## config.mk

```make
export PLATFORM = ihp-sg13g2
export DESIGN_NAME = sys_arr_collector
export DESIGN_NICKNAME = d
export VERILOG_FILES = /design/src/rtl/sys_arr_pkg.sv /design/src/rtl/sys_arr_delay_line.sv /design/src/rtl/sys_arr_collector.sv
export SDC_FILE = /design/constraint.sdc
export NUM_CORES = 1
export LEC_CHECK = 0
export ABC_AREA = 1
export CAP_MARGIN = 20
export CELL_PAD_IN_SITES_DETAIL_PLACEMENT = 0
export CELL_PAD_IN_SITES_GLOBAL_PLACEMENT = 2
export CORE_MARGIN = 25
export CORE_UTILIZATION = 42
export CTS_CLUSTER_DIAMETER = 100
export DETAILED_ROUTE_END_ITERATION = 7
export DONT_BUFFER_PORTS = 1
export GPL_ROUTABILITY_DRIVEN = 1
export GPL_TIMING_DRIVEN = 0
export PLACE_DENSITY_LB_ADDON = 0.2
export SLEW_MARGIN = 40
export SYNTH_ARGS = -nofsm -noshare
export SYNTH_HDL_FRONTEND = slang
export SYNTH_HIERARCHICAL = 1
export SYNTH_SLANG_ARGS = --single-unit
export TNS_END_PERCENT = 10
```

## constraint.sdc

```tcl
create_clock -name clk -period 4.84 [get_ports clk]
set_clock_uncertainty 0.1 [all_clocks]
set_input_delay 0.484 -clock clk [delete_from_list [all_inputs] [get_ports clk]]
set_output_delay 0.484 -clock clk [all_outputs]
set_load 0.01 [all_outputs]
```

## src/rtl/sys_arr_pkg.sv

```systemverilog
// Purpose: shared widths and FSM encodings for the systolic-array result collector.
// Latency: n/a (declarations only).
// Backpressure: n/a.
package sys_arr_pkg;

   localparam int DATA_W = 8;    // array operand width
   localparam int SUM_W  = 16;   // per-column accumulated sum width

   typedef enum logic [1:0] {
      ST_IDLE    = 2'd0,
      ST_COLLECT = 2'd1,
      ST_DRAIN   = 2'd2,
      ST_DONE    = 2'd3
   } state_e;

endpackage

```

## src/rtl/sys_arr_delay_line.sv

```systemverilog
// Purpose: fixed-length register delay for one array column (data plus active bit).
// Latency: depth cycles; depth 0 is a plain wire.
// Backpressure: none, free-running shift register.
//
// Ports: clk, reset (sync, active-high), din -> dout delayed by depth cycles.
module sys_arr_delay_line #(
   parameter int depth = 0,
   parameter int width = 1
) (
   input  logic             clk,
   input  logic             reset,
   input  logic [width-1:0] din,
   output logic [width-1:0] dout
);

   if (depth == 0) begin : g_wire
      // Clock and reset have no load on the zero-depth column.
      logic unused_clk_rst;
      assign unused_clk_rst = clk ^ reset;
      assign dout = din;
   end else begin : g_regs
      logic [width-1:0] stage_q [depth];
      logic [width-1:0] stage_d [depth];

      always_comb begin
         stage_d[0] = din;
         for (int i = 1; i < depth; i++) begin
            stage_d[i] = stage_q[i-1];
         end
      end

      always_ff @(posedge clk) begin
         if (reset) begin
            for (int i = 0; i < depth; i++) begin
               stage_q[i] <= '0;
            end
         end else begin
            stage_q <= stage_d;
         end
      end

      assign dout = stage_q[depth-1];
   end

endmodule

```

## src/rtl/sys_arr_collector.sv

```systemverilog
// Purpose: de-skews systolic-array bottom-row sums into whole rows and buffers them in a FIFO.
// Latency: row_valid earliest 2 cycles after the last column's active bit is sampled.
// Backpressure: row_valid/row_ready; rows arriving to a full FIFO are dropped and flagged.
//
// Ports: clk, reset (sync, active-high); start/num_rows launch a job; maccin/activein are the
// skewed array outputs; row_data/row_valid/row_ready is the row stream; busy, done (pulse),
// overflow (sticky drop) and misalign (sticky skew error) report status.
module sys_arr_collector
   import sys_arr_pkg::*;
#(
   parameter int width_height = 2,
   parameter int fifo_depth   = 4
) (
   input  logic                          clk,
   input  logic                          reset,
   input  logic                          start,
   input  logic [7:0]                    num_rows,
   input  logic [SUM_W*width_height-1:0] maccin,
   input  logic [width_height-1:0]       activein,
   output logic [SUM_W*width_height-1:0] row_data,
   output logic                          row_valid,
   input  logic                          row_ready,
   output logic                          busy,
   output logic                          done,
   output logic                          overflow,
   output logic                          misalign
);

   localparam int ROW_W = SUM_W * width_height;
   localparam int PTR_W = $clog2(fifo_depth);
   localparam int CNT_W = $clog2(fifo_depth + 1);
   localparam int QW    = $clog2(width_height + 1);

   // ---------------- per-column de-skew ----------------
   logic [ROW_W-1:0]        dly_sum;
   logic [width_height-1:0] dly_act;

   for (genvar c = 0; c < width_height; c++) begin : g_col
      logic [SUM_W:0] col_out;
      sys_arr_delay_line #(
         .depth (width_height - 1 - c),
         .width (SUM_W + 1)
      ) u_dly (
         .clk   (clk),
         .reset (reset),
         .din   ({activein[c], maccin[c*SUM_W +: SUM_W]}),
         .dout  (col_out)
      );
      assign dly_act[c]                 = col_out[SUM_W];
      assign dly_sum[c*SUM_W +: SUM_W]  = col_out[SUM_W-1:0];
   end

   // ---------------- state ----------------
   state_e                  state_q, state_d;
   logic [7:0]              num_rows_q, num_rows_d;
   logic [7:0]              rows_seen_q, rows_seen_d;
   logic [ROW_W-1:0]        aligned_sum_q, aligned_sum_d;
   logic [width_height-1:0] aligned_act_q, aligned_act_d;
   logic [ROW_W-1:0]        mem_q [fifo_depth];
   logic [ROW_W-1:0]        mem_d [fifo_depth];
   logic [PTR_W-1:0]        wr_ptr_q, wr_ptr_d;
   logic [PTR_W-1:0]        rd_ptr_q, rd_ptr_d;
   logic [CNT_W-1:0]        count_q, count_d;
   logic [QW-1:0]           quiet_q, quiet_d;
   logic                    overflow_q, overflow_d;
   logic                    misalign_q, misalign_d;
   logic                    busy_q, busy_d;
   logic                    done_q, done_d;
   logic                    row_valid_q, row_valid_d;

   logic row_formed, partial_row, full, pop, push, drop, start_acc, in_collect, pipe_empty;

   always_comb begin
      row_formed  = &aligned_act_q;
      partial_row = (|aligned_act_q) && !row_formed;
      full        = (count_q == CNT_W'(fifo_depth));
      pop         = (count_q != '0) && row_ready;
      in_collect  = (state_q == ST_COLLECT);
      start_acc   = (state_q == ST_IDLE) && start;
      // A full FIFO still accepts a push when the head leaves in the same cycle.
      push        = row_formed && in_collect && (!full || pop);
      drop        = row_formed && in_collect && full && !pop;
      // Activity takes up to width_height cycles to leave the delay lines and aligned register.
      pipe_empty  = (quiet_q == QW'(width_height));

      aligned_sum_d = dly_sum;
      aligned_act_d = dly_act;

      num_rows_d  = start_acc ? num_rows : num_rows_q;
      rows_seen_d = rows_seen_q;
      if (start_acc) begin
         rows_seen_d = '0;
      end else if (row_formed && in_collect) begin
         rows_seen_d = rows_seen_q + 8'd1;
      end

      overflow_d = overflow_q;
      misalign_d = misalign_q;
      if (start_acc) begin
         overflow_d = 1'b0;
         misalign_d = 1'b0;
      end else begin
         if (drop)        overflow_d = 1'b1;
         if (partial_row) misalign_d = 1'b1;
      end

      quiet_d = quiet_q;
      if (|activein) begin
         quiet_d = '0;
      end else if (!pipe_empty) begin
         quiet_d = quiet_q + QW'(1);
      end

      // FIFO
      mem_d    = mem_q;
      wr_ptr_d = wr_ptr_q;
      rd_ptr_d = rd_ptr_q;
      if (push) begin
         mem_d[wr_ptr_q] = aligned_sum_q;
         wr_ptr_d        = wr_ptr_q + PTR_W'(1);
      end
      if (pop) begin
         rd_ptr_d = rd_ptr_q + PTR_W'(1);
      end
      count_d = count_q;
      if (push && !pop) begin
         count_d = count_q + CNT_W'(1);
      end else if (pop && !push) begin
         count_d = count_q - CNT_W'(1);
      end

      // FSM
      state_d = state_q;
      unique case (state_q)
         ST_IDLE:    if (start) state_d = (num_rows == 8'd0) ? ST_DONE : ST_COLLECT;
         ST_COLLECT: if (rows_seen_d == num_rows_q) state_d = ST_DRAIN;
         ST_DRAIN:   if ((count_q == '0) && pipe_empty) state_d = ST_DONE;
         ST_DONE:    state_d = ST_IDLE;
         default:    state_d = ST_IDLE;
      endcase

      busy_d      = (state_d == ST_COLLECT) || (state_d == ST_DRAIN);
      done_d      = (state_d == ST_DONE);
      row_valid_d = (count_d != '0);
   end

   always_ff @(posedge clk) begin
      if (reset) begin
         state_q       <= ST_IDLE;
         num_rows_q    <= '0;
         rows_seen_q   <= '0;
         aligned_sum_q <= '0;
         aligned_act_q <= '0;
         for (int i = 0; i < fifo_depth; i++) begin
            mem_q[i] <= '0;
         end
         wr_ptr_q      <= '0;
         rd_ptr_q      <= '0;
         count_q       <= '0;
         quiet_q       <= QW'(width_height);
         overflow_q    <= 1'b0;
         misalign_q    <= 1'b0;
         busy_q        <= 1'b0;
         done_q        <= 1'b0;
         row_valid_q   <= 1'b0;
      end else begin
         state_q       <= state_d;
         num_rows_q    <= num_rows_d;
         rows_seen_q   <= rows_seen_d;
         aligned_sum_q <= aligned_sum_d;
         aligned_act_q <= aligned_act_d;
         mem_q         <= mem_d;
         wr_ptr_q      <= wr_ptr_d;
         rd_ptr_q      <= rd_ptr_d;
         count_q       <= count_d;
         quiet_q       <= quiet_d;
         overflow_q    <= overflow_d;
         misalign_q    <= misalign_d;
         busy_q        <= busy_d;
         done_q        <= done_d;
         row_valid_q   <= row_valid_d;
      end
   end

   // Head entry only changes on a pop, so row_data holds while stalled.
   assign row_data  = row_valid_q ? mem_q[rd_ptr_q] : '0;
   assign row_valid = row_valid_q;
   assign busy      = busy_q;
   assign done      = done_q;
   assign overflow  = overflow_q;
   assign misalign  = misalign_q;

endmodule

```

After elaboration in Yosys (flattened, before gate mapping)
Index checks and enable logic that the tools add are counted.
W data, S select, Z words.
{"block": "word_totals", "register_bits": 211, "latch_bits": 0, "ram_bits": 0, "mem_bits_ro": 0, "in_bits": 46, "output_inout_bits": 37, "elab_cells": 86, "n_memories": 0}
{"block": "classes", "addsub": 6, "n_mul": 0, "div_mod_pow": 0, "order_cmp": 3, "n_eq_ne": 10, "shifts": 0, "muxes": 18, "bitwise_logic": 2, "reduce_logical": 27}
{"operator": "$bwmux W128", "count": 1}
{"operator": "$mux W32", "count": 4}
{"operator": "$bmux W32 S2", "count": 1}
{"operator": "$demux W32 S2", "count": 1}
{"operator": "$mux W8", "count": 2}
{"operator": "$mux W2", "count": 6}
{"operator": "$logic_and A1 B1 Y1", "count": 11}
{"operator": "$eq A2 B2 Y1 const B", "count": 5}
{"operator": "$add A8 B1 Y8 const B", "count": 1}
{"operator": "$eq A8 B8 Y1", "count": 1}
{"operator": "$logic_not A8 Y1", "count": 1}
{"operator": "$pmux W2 S4", "count": 1}
{"operator": "$add A2 B1 Y2 const B", "count": 3}
{"operator": "$ge A3 B3 Y1 const B", "count": 2}
{"operator": "$mux W3", "count": 2}
{"operator": "$not A2 Y3", "count": 2}
{"operator": "$reduce_bool A3 Y1", "count": 2}
{"operator": "$reduce_or A2 Y1", "count": 3}
{"operator": "$eq A2 B1 Y1 const B", "count": 2}
{"operator": "$logic_not A1 Y1", "count": 4}
{"operator": "$add A3 B1 Y3 const B", "count": 1}
{"operator": "$eq A3 B3 Y1 const B", "count": 1}
{"operator": "$logic_not A3 Y1", "count": 1}
{"operator": "$lt A3 B1 Y1 const B", "count": 1}
{"operator": "other kinds (6)", "count": 7}

Depth between registers and ports, before layout
Gate-level depths: netlist of the first run.
{"block": "depth", "word_depth": 9, "mapped_depth": 19, "ltp_nobuf": 19}

Cells and area by module
The synthesis of the first run kept the hierarchy.
{"module": "sys_arr_collector", "instances": 1, "cells_per_inst": 1013, "area_each_um2": 16384.0, "seq_area_each_um2": 9503.8}
{"module": "sys_arr_delay_line (g_col[0].u_dly)", "instances": 1, "cells_per_inst": 54, "area_each_um2": 1183.0, "seq_area_each_um2": 832.8}
{"module": "sys_arr_delay_line (g_col[1].u_dly)", "instances": 1, "cells_per_inst": 17, "area_each_um2": 123.4, "seq_area_each_um2": 0.0}

Worst setup path before layout of the first run
No wires, ideal clock.
{"block": "synth_timing", "kind": "input port to flip-flop", "startpoint": "input start", "endpoint": "register busy_q (netlist: busy)", "setup_time_ps": 121, "arrival_ps": 1522, "required_ps": 4619, "path_slack_ps": 3097, "path_stages": 14, "n_path_buf": 1, "cell_sequence": "inv_1 > nor3_2 > inv_1 > buf_4 > nand3_1 > xnor2_1 > nand2_1 > nor2_2 > nand2_2 > nor2_2 > nand3_1 > nand2_1 > nand2_2 > a21oi_2"}
{"block": "synth_between", "elab_chain_len": 7, "elab_cells_between_ends": 9, "classes_between": "3 x eq/ne; 4 x mux; 2 x reduce/logical"}
{"element": "start: declaration", "line_no": "sys_arr_collector.sv:16", "text": "input logic start,"}
{"element": "$logic_and A1 B1 Y1", "line_no": "sys_arr_collector.sv:79", "text": "start_acc = (state_q == ST_IDLE) && start;"}
{"element": "$mux W8", "line_no": "sys_arr_collector.sv:91", "text": "if (start_acc) begin"}
{"element": "$eq A8 B8 Y1", "line_no": "sys_arr_collector.sv:136", "text": "ST_COLLECT: if (rows_seen_d == num_rows_q) state_d = ST_DRAIN;"}
{"element": "$mux W2", "line_no": "sys_arr_collector.sv:136"}
{"element": "$pmux W2 S4 (*)", "line_no": "sys_arr_collector.sv:134", "text": "unique case (state_q)"}
{"element": "$eq A2 B1 Y1 or $eq A2 B2 Y1 (tied branches)", "line_no": "sys_arr_collector.sv:142", "text": "busy_d = (state_d == ST_COLLECT) || (state_d == ST_DRAIN);"}
{"element": "$logic_or A1 B1 Y1 (*)", "line_no": "sys_arr_collector.sv:142"}
{"element": "end signal: assignment", "line_no": "sys_arr_collector.sv:179", "text": "busy_q <= busy_d;"}
{"element": "end: declaration", "line_no": "sys_arr_collector.sv:67", "text": "logic busy_q, busy_d;"}
Every way passes the cells marked *; elsewhere a longest branch is shown, timed or not.
A chain may end at the register's enable or synchronous reset.

Worst setup path after layout of the first run
{"block": "layout_timing", "startpoint": "register rd_ptr_q[0]", "endpoint": "output row_data[9]"}
{"block": "layout_between", "elab_chain_len": 5}
{"element": "start: declaration", "line_no": "sys_arr_collector.sv:62", "text": "logic [PTR_W-1:0] rd_ptr_q, rd_ptr_d;"}
{"element": "start signal: assignment", "line_no": "sys_arr_collector.sv:174", "text": "rd_ptr_q <= rd_ptr_d;"}
{"element": "$not A2 Y3 (implied by the code)", "line_no": "sys_arr_collector.sv:186", "text": "assign row_data = row_valid_q ? mem_q[rd_ptr_q] : '0;"}
{"element": "$bmux W32 S2", "line_no": "sys_arr_collector.sv:186"}
{"element": "$mux W32 (implied by the code) (2 in a row)", "line_no": "sys_arr_collector.sv:186"}
{"element": "$mux W32", "line_no": "sys_arr_collector.sv:186"}
{"element": "end: declaration", "line_no": "sys_arr_collector.sv:20", "text": "output logic [SUM_W*width_height-1:0] row_data,"}
Every way passes these cells. The select of a mux whose other input is x is not followed.

==> results of run 1 <==
power by group through the flow:
stage	logic [mW]	clock network [mW]	registers, mW
after detailed placement	0.232	0	2.44
final	0.231	1.45	2.42
after global placement	0.214	0	2.44
after CTS	0.233	1.47	2.42
after floorplan	0.152	0	2.44
after global routing	0.263	1.54	2.42
routing by layer:
metal,global-route usage,share of wire,vias up
Metal1,-,-,4167
Metal2,0.191,0.53,3306
Metal3,0.132,0.46,90
Metal4,0,0.017,0
Metal5,0,0,-
layout make-up:
| class | count | area [sq um] | area share |
|---|---|---|---|
| Multi-Input combinational cell | 628 | 5750 | 0.271 |
| Inverter | 148 | 811 | 0.0383 |
| Tie cell | 211 | 1530 | 0.0723 |
| Clock buffer | 34 | 1430 | 0.0677 |
| Timing Repair Buffer | 74 | 537 | 0.0254 |
| Buffer | 95 | 780 | 0.0368 |
| Sequential cell | 211 | 10300 | 0.488 |
cells in the final DEF, fill, tap and decap left out, types with 2 or more instances in the layout:
master	Yosys	final
sg13g2_nand2_2	8	8
sg13g2_nor2b_2	2	2
sg13g2_nor2b_1	36	36
sg13g2_dfrbpq_1	211	211
sg13g2_nand3_1	16	16
sg13g2_buf_16	2	31
sg13g2_nor3_2	2	2
sg13g2_buf_4	2	2
sg13g2_nand2b_2	3	3
sg13g2_inv_1	147	147
sg13g2_nand4_1	3	3
sg13g2_nand2_1	28	28
sg13g2_nor2_2	15	15
sg13g2_xnor2_1	10	10
sg13g2_buf_1	91	165
sg13g2_nand2b_1	7	7
sg13g2_a21oi_1	240	240
sg13g2_nor2_1	36	36
sg13g2_nor4_1	2	2
sg13g2_o21ai_1	202	202
sg13g2_buf_8	0	5
sg13g2_nor3_1	11	11
sg13g2_tiehi	2	211
cell families (layout without fill, tap and decap cells):
family          count (synthesis)  count (layout)  synth area share
compound gates                445             445             0.229
xor+xnor                       10              10           0.00821
buf+inv                       243             351            0.0899
flops                         211             211             0.584
other cells                     2             211          0.000821
simple gates                  173             173            0.0879
path summary, 6_finish.rpt:
path | endpoint | slack, ns | cells after the start
worst min-delay path | aligned_sum_q[3] | 0.16 | 1
worst min register to register | aligned_sum_q[3] | 0.16 | 1
worst max register to register | mem_q[95] | 2.72 | 12
worst max-delay path | row_data[9] | 2.58 | 8
flip-flops by register name (all words and copies together) (netlist names):
name	cells
mem_q	128
quiet_q	2
overflow	1
busy	1
state_q	2
aligned_sum_q	32
misalign	1
rows_seen_q	8
count_q	3
rd_ptr_q	2
row_valid	1
aligned_act_q	2
g_col.u_dly/dout	17
num_rows_q	8
wr_ptr_q	2
done	1
through the flow:
step	cell area, sq um	power, mW	hold slack (ns)	setup WS, ns	std cells
finish	21200	4.10	0.157	2.58	1401
global placement	19200	2.65	0.149	2.82	1293
global route	21200	4.22	0.123	2.38	1401
floorplan	19200	2.59	0.146	3.10	1293
detailed placement	19700	2.67	0.150	2.62	1367
CTS	21200	4.13	0.140	2.52	1401
==> summary.md, run 1 <==
| Metric | Value |
|---|---|
| Result of the run | `finished clean` |
| Number of global-route vias before repair | `between 8000 and 9000` |
| Clock-pin slew reported for the worst setup and hold paths after clock tree synthesis | `about 0.03 ns` |
| Ordered cell list for the critical path | `buf_1, buf_1, buf_1, buf_1, buf_1, a21oi_1, o21ai_1, a21oi_1` |
| Largest cells by area after synthesis | `sg13g2_dfrbpq_1, sg13g2_a21oi_1, sg13g2_o21ai_1, sg13g2_inv_1, sg13g2_buf_1` |
| GRT Resource Usage Total | `0.0793` |
| CP most frequent cell | `sg13g2_buf_1` |
| TritonCTS Buffers | `32` |
| Worst reg2reg startpoint | `state_q[1]` |
| Upper clock frequency limit | `0.442 GHz` |
| Cell taking the most area after synthesis | `sg13g2_dfrbpq_1` |
| Width of the die | `~260 um` |
| Hold Path Origin | `g_col[0].u_dly/dout[3]` |
| CTS Root Buffer Type | `sg13g2_buf_8` |
| Maximum number of pins on one net before global-route repair | `9` |
| Max-slew headroom | `0.870` |
| Grt total ovfl | `0` |
| Largest incremental delay on the critical path | `around 0.27 ns` |
| Origin of the worst setup path | `rd_ptr_q[0]` |
| Crit path capture type | `output port` |
| Count of instances resized after the clock tree is built | `0` |
| CTS hold repair buffers | `0` |
| Die outline area | `65100 sq um` |
| Final period demand of the worst path | `approximately 2.3 ns` |
| Count of buffers from port buffering | `0` |
| Count of standard-cell rows | `53` |
| Pin slew with the least headroom to its limit | `about 0.33 ns` |
| Data arrival time of the critical path | `1.68 ns` |
| Vert. Die Dim | `255 um` |
| Number of ports placed on the die boundary | `83` |
| Synth Cell Area | `roughly 18000 sq um` |
| Part of the total power dissipated in combinational logic | `0.056` |
| Type of the worst setup path | `flip-flop to output port` |
| Sequential Power Share | `0.590` |
| Per-cell routed wire length | `around 28 um` |
| Highest fanout seen on the critical path | `8` |
| Total negative slack | `0 ns` |
| Unrepaired setup endpoints after global routing | `no` |
| Top-count cell post-synth | `sg13g2_a21oi_1` |
| Net count reported at finish | `roughly 1400` |
| 1st-iter DRT viols | `about 340` |
| Number of detailed-routing iterations run before antenna repair | `4` |
| Number of antenna cells inserted | `0` |
| #FFs+latches synth | `211` |
| Routed Metal2 length | `20.5 mm` |
| Total DRC errors in the routed layout | `0` |
| Via-per-instance ratio | `5.40` |
| Clock power frac | `0.354` |
| Well tap count | `0` |
| Number of max-fanout violations in the final report | `0` |
| Count of antenna-violating nets left after detailed routing | `0` |
| Share of layout cells above drive strength 1 | `0.0500` |
| Fin. Hold Viols | `0` |
| HPWL Detailed | `between 30 and 40 mm` |
| H-tree depth | `2` |
| Metal4 layer wire length in the routed design | `668 um` |
| Initial core utilization | `0.432` |
| Post-layout utilization of the core | `0.517` |
| Sw Ratio | `0.167` |
| Sequential-to-total area share from yosys stat | `0.584` |
| Slew Limit Fails | `0` |
| CP max-delay cell | `sg13g2_buf_1` |
| Power Internal | `between 3 and 4 mW` |
| Clock sink total | `around 210` |
| Wire length of the first global-routing pass | `about 59 mm` |
| Most instantiated cells after synthesis | `sg13g2_a21oi_1, sg13g2_dfrbpq_1, sg13g2_o21ai_1` |
| Period utilisation layout | `0.467` |
| Warning count from the yosys run | `5` |
| Area growth from synthesis to final layout | `19.7%` |
| Synthesized instance count | `roughly 1100` |
| Placeable core area | `a little over 40000 sq um` |
| Crit start category | `flip-flop` |
| Total power density per cell area | `between 150 and 200 nW/um^2` |
| Static leakage | `~1300 nW` |
| Setup violators final | `0` |
| Gp weighted congestion | `between 0.4 and 0.5` |
| Initial antenna violation count | `0` |
| Worst supply voltage drop on vdd | `0.00229 V` |
| Required time at the worst-slack endpoint | `4.26 ns` |
| Mean area per synthesized cell | `16.3 sq um` |
| Fill cells | `2399` |
| Sum of routed wire length over all layers | `between 30 and 40 mm` |
| Most used DFF post-synth | `sg13g2_dfrbpq_1` |
| Clock Latency Late Sink | `approximately 0.3 ns` |
| Maximum capacitance violations | `0` |
| Length of routed Metal3 wiring | `approximately 18 mm` |
| Switching power | `687 uW` |
| Setup fix buffers added after clock tree synthesis | `0` |
| Via count | `7563` |
| Critical path buffers and inverters | `5` |
| TritonCTS clock tree | `built` |
| Worst Hold Class | `flip-flop to flip-flop` |
| Category of cells accounting for the largest share of critical-path delay | `buffers and inverters` |
| Yosys top cell area share | `0.584` |
| Number of distinct library cell variants in the gate-level netlist after synthesis | `30` |
| Max Buffers Root-to-Sink | `3` |
(Power assumes the default switching activity.)
==> inputs of run 2 (changes only) <==
==> constraint.sdc (replaced) <==
create_clock -name clk -period 2.2 [get_ports clk]
set_clock_uncertainty 0.1 [all_clocks]
set_input_delay 0.22 -clock clk [delete_from_list [all_inputs] [get_ports clk]]
set_output_delay 0.22 -clock clk [all_outputs]
set_load 0.01 [all_outputs]
==> summary.md, run 2 (synthesized netlist as in run 1, its figures left out) <==
| Metric | Value |
|---|---|
| Final period demand of the worst path | `about 2 ns` |
| Data arrival time of the critical path | `1.69 ns (about the same)` |
| Register Area | `10300 sq um (unchanged)` |
| Per-cell routed wire length | `27.1 um (-2.5%)` |
| Number of antenna cells inserted | `0 (unchanged)` |
| # placed instances | `1367 (unchanged)` |
| 1st-iter DRT viols | `361 (+6.5%)` |
| HPWL Detailed | `30.5 mm (unchanged)` |
| Count of standard-cell rows | `53 (unchanged)` |
| Maximum number of pins on one net before global-route repair | `9 (unchanged)` |
| Final non-filler cell total | `1456 (+3.9%)` |
| Share of layout cells above drive strength 1 | `0.0501 (+0.000173)` |
| Sum of routed wire length over all layers | `39.5 mm (+1.3%)` |
| Width of the die | `255 um (unchanged)` |
| Total DRC errors in the routed layout | `0 (unchanged)` |
| Upper clock frequency limit | `around 0.50 GHz` |
| Number of max-fanout violations in the final report | `0 (unchanged)` |
| Crit path capture type | `output port` |
| Setup violators final | `0 (unchanged)` |
| Die outline area | `65100 sq um (unchanged)` |
| Slew Limit Fails | `0 (unchanged)` |
| Well tap count | `0 (unchanged)` |
| Fill cells | `2352 (-2.0%)` |
| Fin. Hold Viols | `0 (unchanged)` |
| Count of buffers from port buffering | `0 (unchanged)` |
| Wire length of the first global-routing pass | `59.7 mm (+1.9%)` |
| Initial core utilization | `0.432 (unchanged)` |
| Initial antenna violation count | `0 (unchanged)` |
| H-tree depth | `2 (unchanged)` |
| Placeable core area | `41000 sq um (unchanged)` |
| Gp weighted congestion | `0.496 (unchanged)` |
| Worst Hold Class | `primary input to flip-flop` |
| Clock Latency Late Sink | `0.31 ns (about the same)` |
| Area taken by multi-input logic gates | `5750 sq um (about the same)` |
| Count of antenna-violating nets left after detailed routing | `0 (unchanged)` |
| TritonCTS clock tree | `built` |
| Most common cell after layout, fill and taps aside | `sg13g2_a21oi_1` |
| Grt total ovfl | `0 (unchanged)` |
| Worst Hold End | `rd_ptr_q[0]` |
| Register ranked first by flip-flop count | `mem_q` |
| Total negative slack | `0 ns (unchanged)` |
| Worst-case reg-to-reg path depth | `12 (unchanged)` |
| GRT Resource Usage Total | `0.0803 (+0.00103)` |
| Max Buffers Root-to-Sink | `3 (unchanged)` |
| Via-per-instance ratio | `5.33 (-1.3%)` |
| Unrepaired setup endpoints after global routing | `no` |
| Maximum capacitance violations | `0 (unchanged)` |
| Hold depth | `4 (+3)` |
| Number of flip-flops in the largest register | `128 (unchanged)` |
| Number of detailed-routing iterations run before antenna repair | `4 (unchanged)` |
| CTS Root Buffer Type | `sg13g2_buf_8` |
| FF-to-FF setup slack | `0.26 ns (-2.46 ns)` |
| Type of the worst setup path | `flip-flop to output port` |
| Max-slew headroom | `0.850 (-0.0195)` |
| Number of global-route vias before repair | `8375 (+2.4%)` |
| Clock-pin slew reported for the worst setup and hold paths after clock tree synthesis | `0.03 ns (about the same)` |
| Crit start category | `flip-flop` |
| Commonest cells after routing, fill and taps aside | `sg13g2_a21oi_1, sg13g2_dfrbpq_1, sg13g2_tiehi, sg13g2_o21ai_1, sg13g2_buf_1` |
| Highest fanout seen on the critical path | `8 (unchanged)` |
| Min Hold Slack | `0.0591 ns (-0.0975 ns)` |
| Number of ports placed on the die boundary | `83 (unchanged)` |
| Required time at the worst-slack endpoint | `1.88 ns (-2.38 ns)` |
| Result of the run | `finished clean` |
| TritonCTS Buffers | `32 (unchanged)` |
| Worst supply voltage drop on vdd | `0.00481 V (+110%)` |
| Via count | `7759 (+2.6%)` |
| Clock sink total | `211 (unchanged)` |
| Vert. Die Dim | `255 um (unchanged)` |
| Period utilisation layout | `0.913` |
| R2r endpoint | `mem_q[66]` |
| Area growth from synthesis to final layout | `24.6%` |
| Net count reported at finish | `1502 (+3.8%)` |
| Total power density per cell area | `412 nW/um^2 (+110%)` |
| Worst reg2reg startpoint | `state_q[1]` |
| Hold Path Origin | `row_ready` |
| Static leakage | `1280 nW (-2.9%)` |
| Pin slew with the least headroom to its limit | `0.376 ns (+0.0490 ns)` |
## run 2: where the power goes
part	total (mW)	switching [mW]	internal, mW
Clock	3.19	1.12	2.07
Combinational	0.568	0.368	0.200
Sequential	5.33	0.0328	5.29
Total	9.09	1.52	7.56
## run 2: how the worst max path moves through the flow
| stage | start | end | slack (ns) | cells after the start |
|---|---|---|---|---|
| finish | rd_ptr_q[0] | row_data[9] | 0.19 | 8 |
| global route | state_q[0] | mem_q[67] | 0.0005 | 11 |
| floorplan | state_q[1] | busy | 0.67 | 16 |
| detailed placement | state_q[1] | mem_q[95] | 0.05 | 12 |
| CTS | state_q[1] | mem_q[95] | 0.04 | 12 |
| global placement | state_q[1] | mem_q[95] | 0.26 | 10 |
## run 2: final cells by class
| type | count | area share |
|---|---|---|
| Buffer | 95 | 0.0354 |
| Clock buffer | 34 | 0.0650 |
| Inverter | 148 | 0.0368 |
| Multi-Input combinational cell | 628 | 0.261 |
| Sequential cell | 211 | 0.469 |
| Tie cell | 211 | 0.0695 |
| Timing Repair Buffer | 129 | 0.0636 |
## run 2: repair_timing
item                                    4_1_cts  5_1_grt
setup buffers                                 0        4
endpoints found under the setup margin        0       41
hold buffers                                 51        0
endpoints found under the hold margin        43        0
resized for setup                             0        3
## run 2: layer usage
metal	routed length [um]	GRT usage	vias up
Metal5	0	0	-
Metal4	428	0	0
Metal3	18000	0.133	83
Metal2	21100	0.194	3397
Metal1	-	-	4279
## run 2: per-stage QoR
stage / instance area (sq um) / util / setup WS (ns) / power, mW
finish: 22000 / 0.538 / 0.191 / 9.09
floorplan: 19200 / - / 0.667 / 5.69
detailed placement: 19700 / 0.482 / 0.0517 / 5.88
CTS: 22000 / 0.537 / 0.0360 / 9.13
global route: 22000 / 0.538 / 0.000525 / 9.34
global placement: 19200 / 0.469 / 0.263 / 5.84
## run 2: worst max-delay path, stage by stage, from the launching register on
cell,delay (ns)
sg13g2_dfrbpq_1,0.17
sg13g2_buf_1,0.08
sg13g2_buf_1,0.12
sg13g2_buf_1,0.22
sg13g2_buf_1,0.18
sg13g2_buf_1,0.27
sg13g2_a21oi_1,0.13
sg13g2_o21ai_1,0.06
sg13g2_a21oi_1,0.16
==> inputs of run 3 (changes only) <==
--- a/config.mk
+++ b/config.mk
@@ -12,6 +12,7 @@
 export CORE_MARGIN = 25
 export CORE_UTILIZATION = 42
 export CTS_CLUSTER_DIAMETER = 100
+export CTS_CLUSTER_SIZE = 8
 export DETAILED_ROUTE_END_ITERATION = 7
 export DONT_BUFFER_PORTS = 1
 export GPL_ROUTABILITY_DRIVEN = 1
==> constraint.sdc (replaced) <==
create_clock -name clk -period 2.6 [get_ports clk]
set_clock_uncertainty 0.1 [all_clocks]
set_input_delay 0.26 -clock clk [delete_from_list [all_inputs] [get_ports clk]]
set_output_delay 0.26 -clock clk [all_outputs]
set_load 0.01 [all_outputs]
==> summary.md, run 3 (synthesized netlist as in run 1, its figures left out) <==
| Metric | Value |
|---|---|
| Result of the run | `finished clean` |
| HPWL Detailed | `30.5 mm (unchanged)` |
| Type of the worst setup path | `flip-flop to flip-flop` |
| Maximum capacitance violations | `0 (unchanged)` |
| Maximum number of pins on one net before global-route repair | `9 (unchanged)` |
| TritonCTS Buffers | `32 (unchanged)` |
| Setup violators final | `0 (unchanged)` |
| Share of layout cells above drive strength 1 | `0.0483 (-0.00183)` |
| Unrepaired setup endpoints after global routing | `no` |
| Required time at the worst-slack endpoint | `2.67 ns (+0.79 ns)` |
| Worst supply voltage drop on vdd | `0.00411 V (-15%)` |
| Worst reg2reg startpoint | `state_q[1]` |
| Slew Limit Fails | `0 (unchanged)` |
| 1st-iter DRT viols | `373 (+3.3%)` |
| Fin. Hold Viols | `0 (unchanged)` |
| CP most frequent cell | `sg13g2_buf_1` |
| Crit path capture type | `flip-flop` |
| Placeable core area | `41000 sq um (unchanged)` |
| Vert. Die Dim | `255 um (unchanged)` |
| Initial core utilization | `0.432 (unchanged)` |
| Origin of the worst setup path | `state_q[1]` |
| CP max-delay cell | `sg13g2_buf_1` |
| Upper clock frequency limit | `around 0.47 GHz` |
| Count of standard-cell rows | `53 (unchanged)` |
| R2r endpoint | `mem_q[95]` |
| Period utilisation layout | `0.814` |
| Static leakage | `1290 nW (+0.32%)` |
| Max Buffers Root-to-Sink | `3 (unchanged)` |
| FF-to-FF setup slack | `0.48 ns (+0.22 ns)` |
| Switching power | `1.29 mW (-16%)` |
| Number of global-route vias before repair | `8364 (-0.13%)` |
| Clock Latency Late Sink | `0.30 ns (about the same)` |
| Area growth from synthesis to final layout | `24.1%` |
| Width of the die | `255 um (unchanged)` |
| Clock-pin slew reported for the worst setup and hold paths after clock tree synthesis | `0.03 ns (about the same)` |
| Initial antenna violation count | `0 (unchanged)` |
| Die outline area | `65100 sq um (unchanged)` |
| # placed instances | `1367 (unchanged)` |
| Gp weighted congestion | `0.496 (unchanged)` |
| Count of antenna-violating nets left after detailed routing | `0 (unchanged)` |
| H-tree depth | `2 (unchanged)` |
| Number of ports placed on the die boundary | `83 (unchanged)` |
| Total negative slack | `0 ns (unchanged)` |
| Via-per-instance ratio | `5.34 (+0.21%)` |
| Max-slew headroom | `0.852 (+0.00223)` |
| Grt total ovfl | `0 (unchanged)` |
| Final non-filler cell total | `1449 (-0.48%)` |
| Most common cell after layout, fill and taps aside | `sg13g2_a21oi_1` |
| Ordered cell list for the critical path | `inv_4, nand2_2, nor2_2, nand2_1, nor2_1, nand2_1, buf_1, buf_1, buf_1, buf_1, o21ai_1, a21oi_1` |
| CTS Root Buffer Type | `sg13g2_buf_8` |
| Fill cells | `2356 (+0.17%)` |
| Data arrival time of the critical path | `2.19 ns (+0.50 ns)` |
| Register ranked first by flip-flop count | `mem_q` |
| Crit start category | `flip-flop` |
| Commonest cells after routing, fill and taps aside | `sg13g2_a21oi_1, sg13g2_dfrbpq_1, sg13g2_tiehi, sg13g2_o21ai_1, sg13g2_buf_1` |
| Final period demand of the worst path | `2.12 ns` |
| Wire length of the first global-routing pass | `59.6 mm (-0.17%)` |
| Largest incremental delay on the critical path | `0.23 ns (-0.04 ns)` |
| Total power density per cell area | `350 nW/um^2 (-15%)` |
| TritonCTS clock tree | `built` |
| Pin slew with the least headroom to its limit | `0.370 ns (-0.00558 ns)` |
| Worst-case reg-to-reg path depth | `12 (unchanged)` |
| Net count reported at finish | `1495 (-0.47%)` |
| GRT Resource Usage Total | `0.0802 (-0.0000881)` |
| Via count | `7738 (-0.27%)` |
| Sum of routed wire length over all layers | `39.5 mm (about the same)` |
| Worst Hold Class | `primary input to flip-flop` |
| Setup fix buffers added after clock tree synthesis | `0 (unchanged)` |
| Worst setup path endpoint | `mem_q[95]` |
| Sw Ratio | `0.167 (-0.000329)` |
| Number of antenna cells inserted | `0 (unchanged)` |
| Power Internal | `6.40 mW (-15%)` |
| Count of buffers from port buffering | `0 (unchanged)` |
| Part of the total power dissipated in combinational logic | `0.062 (about the same)` |
| Number of detailed-routing iterations run before antenna repair | `4 (unchanged)` |
| Well tap count | `0 (unchanged)` |
| Number of flip-flops in the largest register | `128 (unchanged)` |
| Highest fanout seen on the critical path | `8 (unchanged)` |
| Total DRC errors in the routed layout | `0 (unchanged)` |
| Sequential Power Share | `0.587 (about the same)` |
| Clock power frac | `0.351 (about the same)` |
| Clock sink total | `211 (unchanged)` |
| Per-cell routed wire length | `27.3 um (+0.55%)` |
| Number of max-fanout violations in the final report | `0 (unchanged)` |
[run 3: worst min-delay path by stage]
stage | from | end | slack, ns | cells after the start
3_5_place_dp | g_col[0].u_dly/dout[1] | aligned_sum_q[1] | 0.15 | 1
2_1_floorplan | g_col[0].u_dly/dout[16] | aligned_act_q[0] | 0.15 | 1
4_1_cts | activein[1] | quiet_q[0] | 0.01 | 2
3_3_place_gp | g_col[0].u_dly/dout[1] | aligned_sum_q[1] | 0.15 | 1
5_1_grt | activein[1] | quiet_q[0] | 0.01 | 2
6_report | activein[1] | quiet_q[0] | 0.02 | 2
[run 3: cell type report]
class	instances	area (sq um)	area share
Sequential cell	211	10300	0.471
Multi-Input combinational cell	628	5750	0.262
Tie cell	211	1530	0.0697
Clock buffer	34	1430	0.0653
Timing Repair Buffer	122	1320	0.0601
Inverter	148	811	0.0369
Buffer	95	780	0.0355
[run 3: critical path, delay by kind of cell (launching register included)]
family	cells	cell delay, ns
flops	1	0.20
buf+inv	5	0.76
compound gates	2	0.21
simple gates	5	0.72
[run 3: power by group through the flow]
stage	Clock, mW	Sequential (mW)	Combinational (mW)
global route	2.85	4.51	0.536
detailed placement	0	4.54	0.432
global placement	0	4.54	0.398
finish	2.70	4.51	0.477
floorplan	0	4.53	0.282
CTS	2.74	4.51	0.477
[run 3: timing repair]
item / 4_1_cts / 5_1_grt
resized for setup: 0 / 0
hold endpoints to repair: 41 / 0
hold buffers: 48 / 0
[run 3: layer usage]
layer / track usage / wire, um / vias up
Metal5: 0 / 27 / -
Metal4: 0 / 805 / 4
Metal3: 0.133 / 18000 / 89
Metal2: 0.194 / 20700 / 3388
Metal1: - / - / 4257
[run 3: stage by stage]
step	area (sq um)	utilization	power, mW	setup slack (ns)	hold slack, ns
finish	22000	0.536	7.68	0.484	0.0210
global route	22000	0.536	7.90	0.240	0.0135
CTS	22000	0.536	7.72	0.436	0.0138
detailed placement	19700	0.482	4.98	0.452	0.150
global placement	19200	0.469	4.94	0.663	0.149
floorplan	19200	-	4.82	1.07	0.146
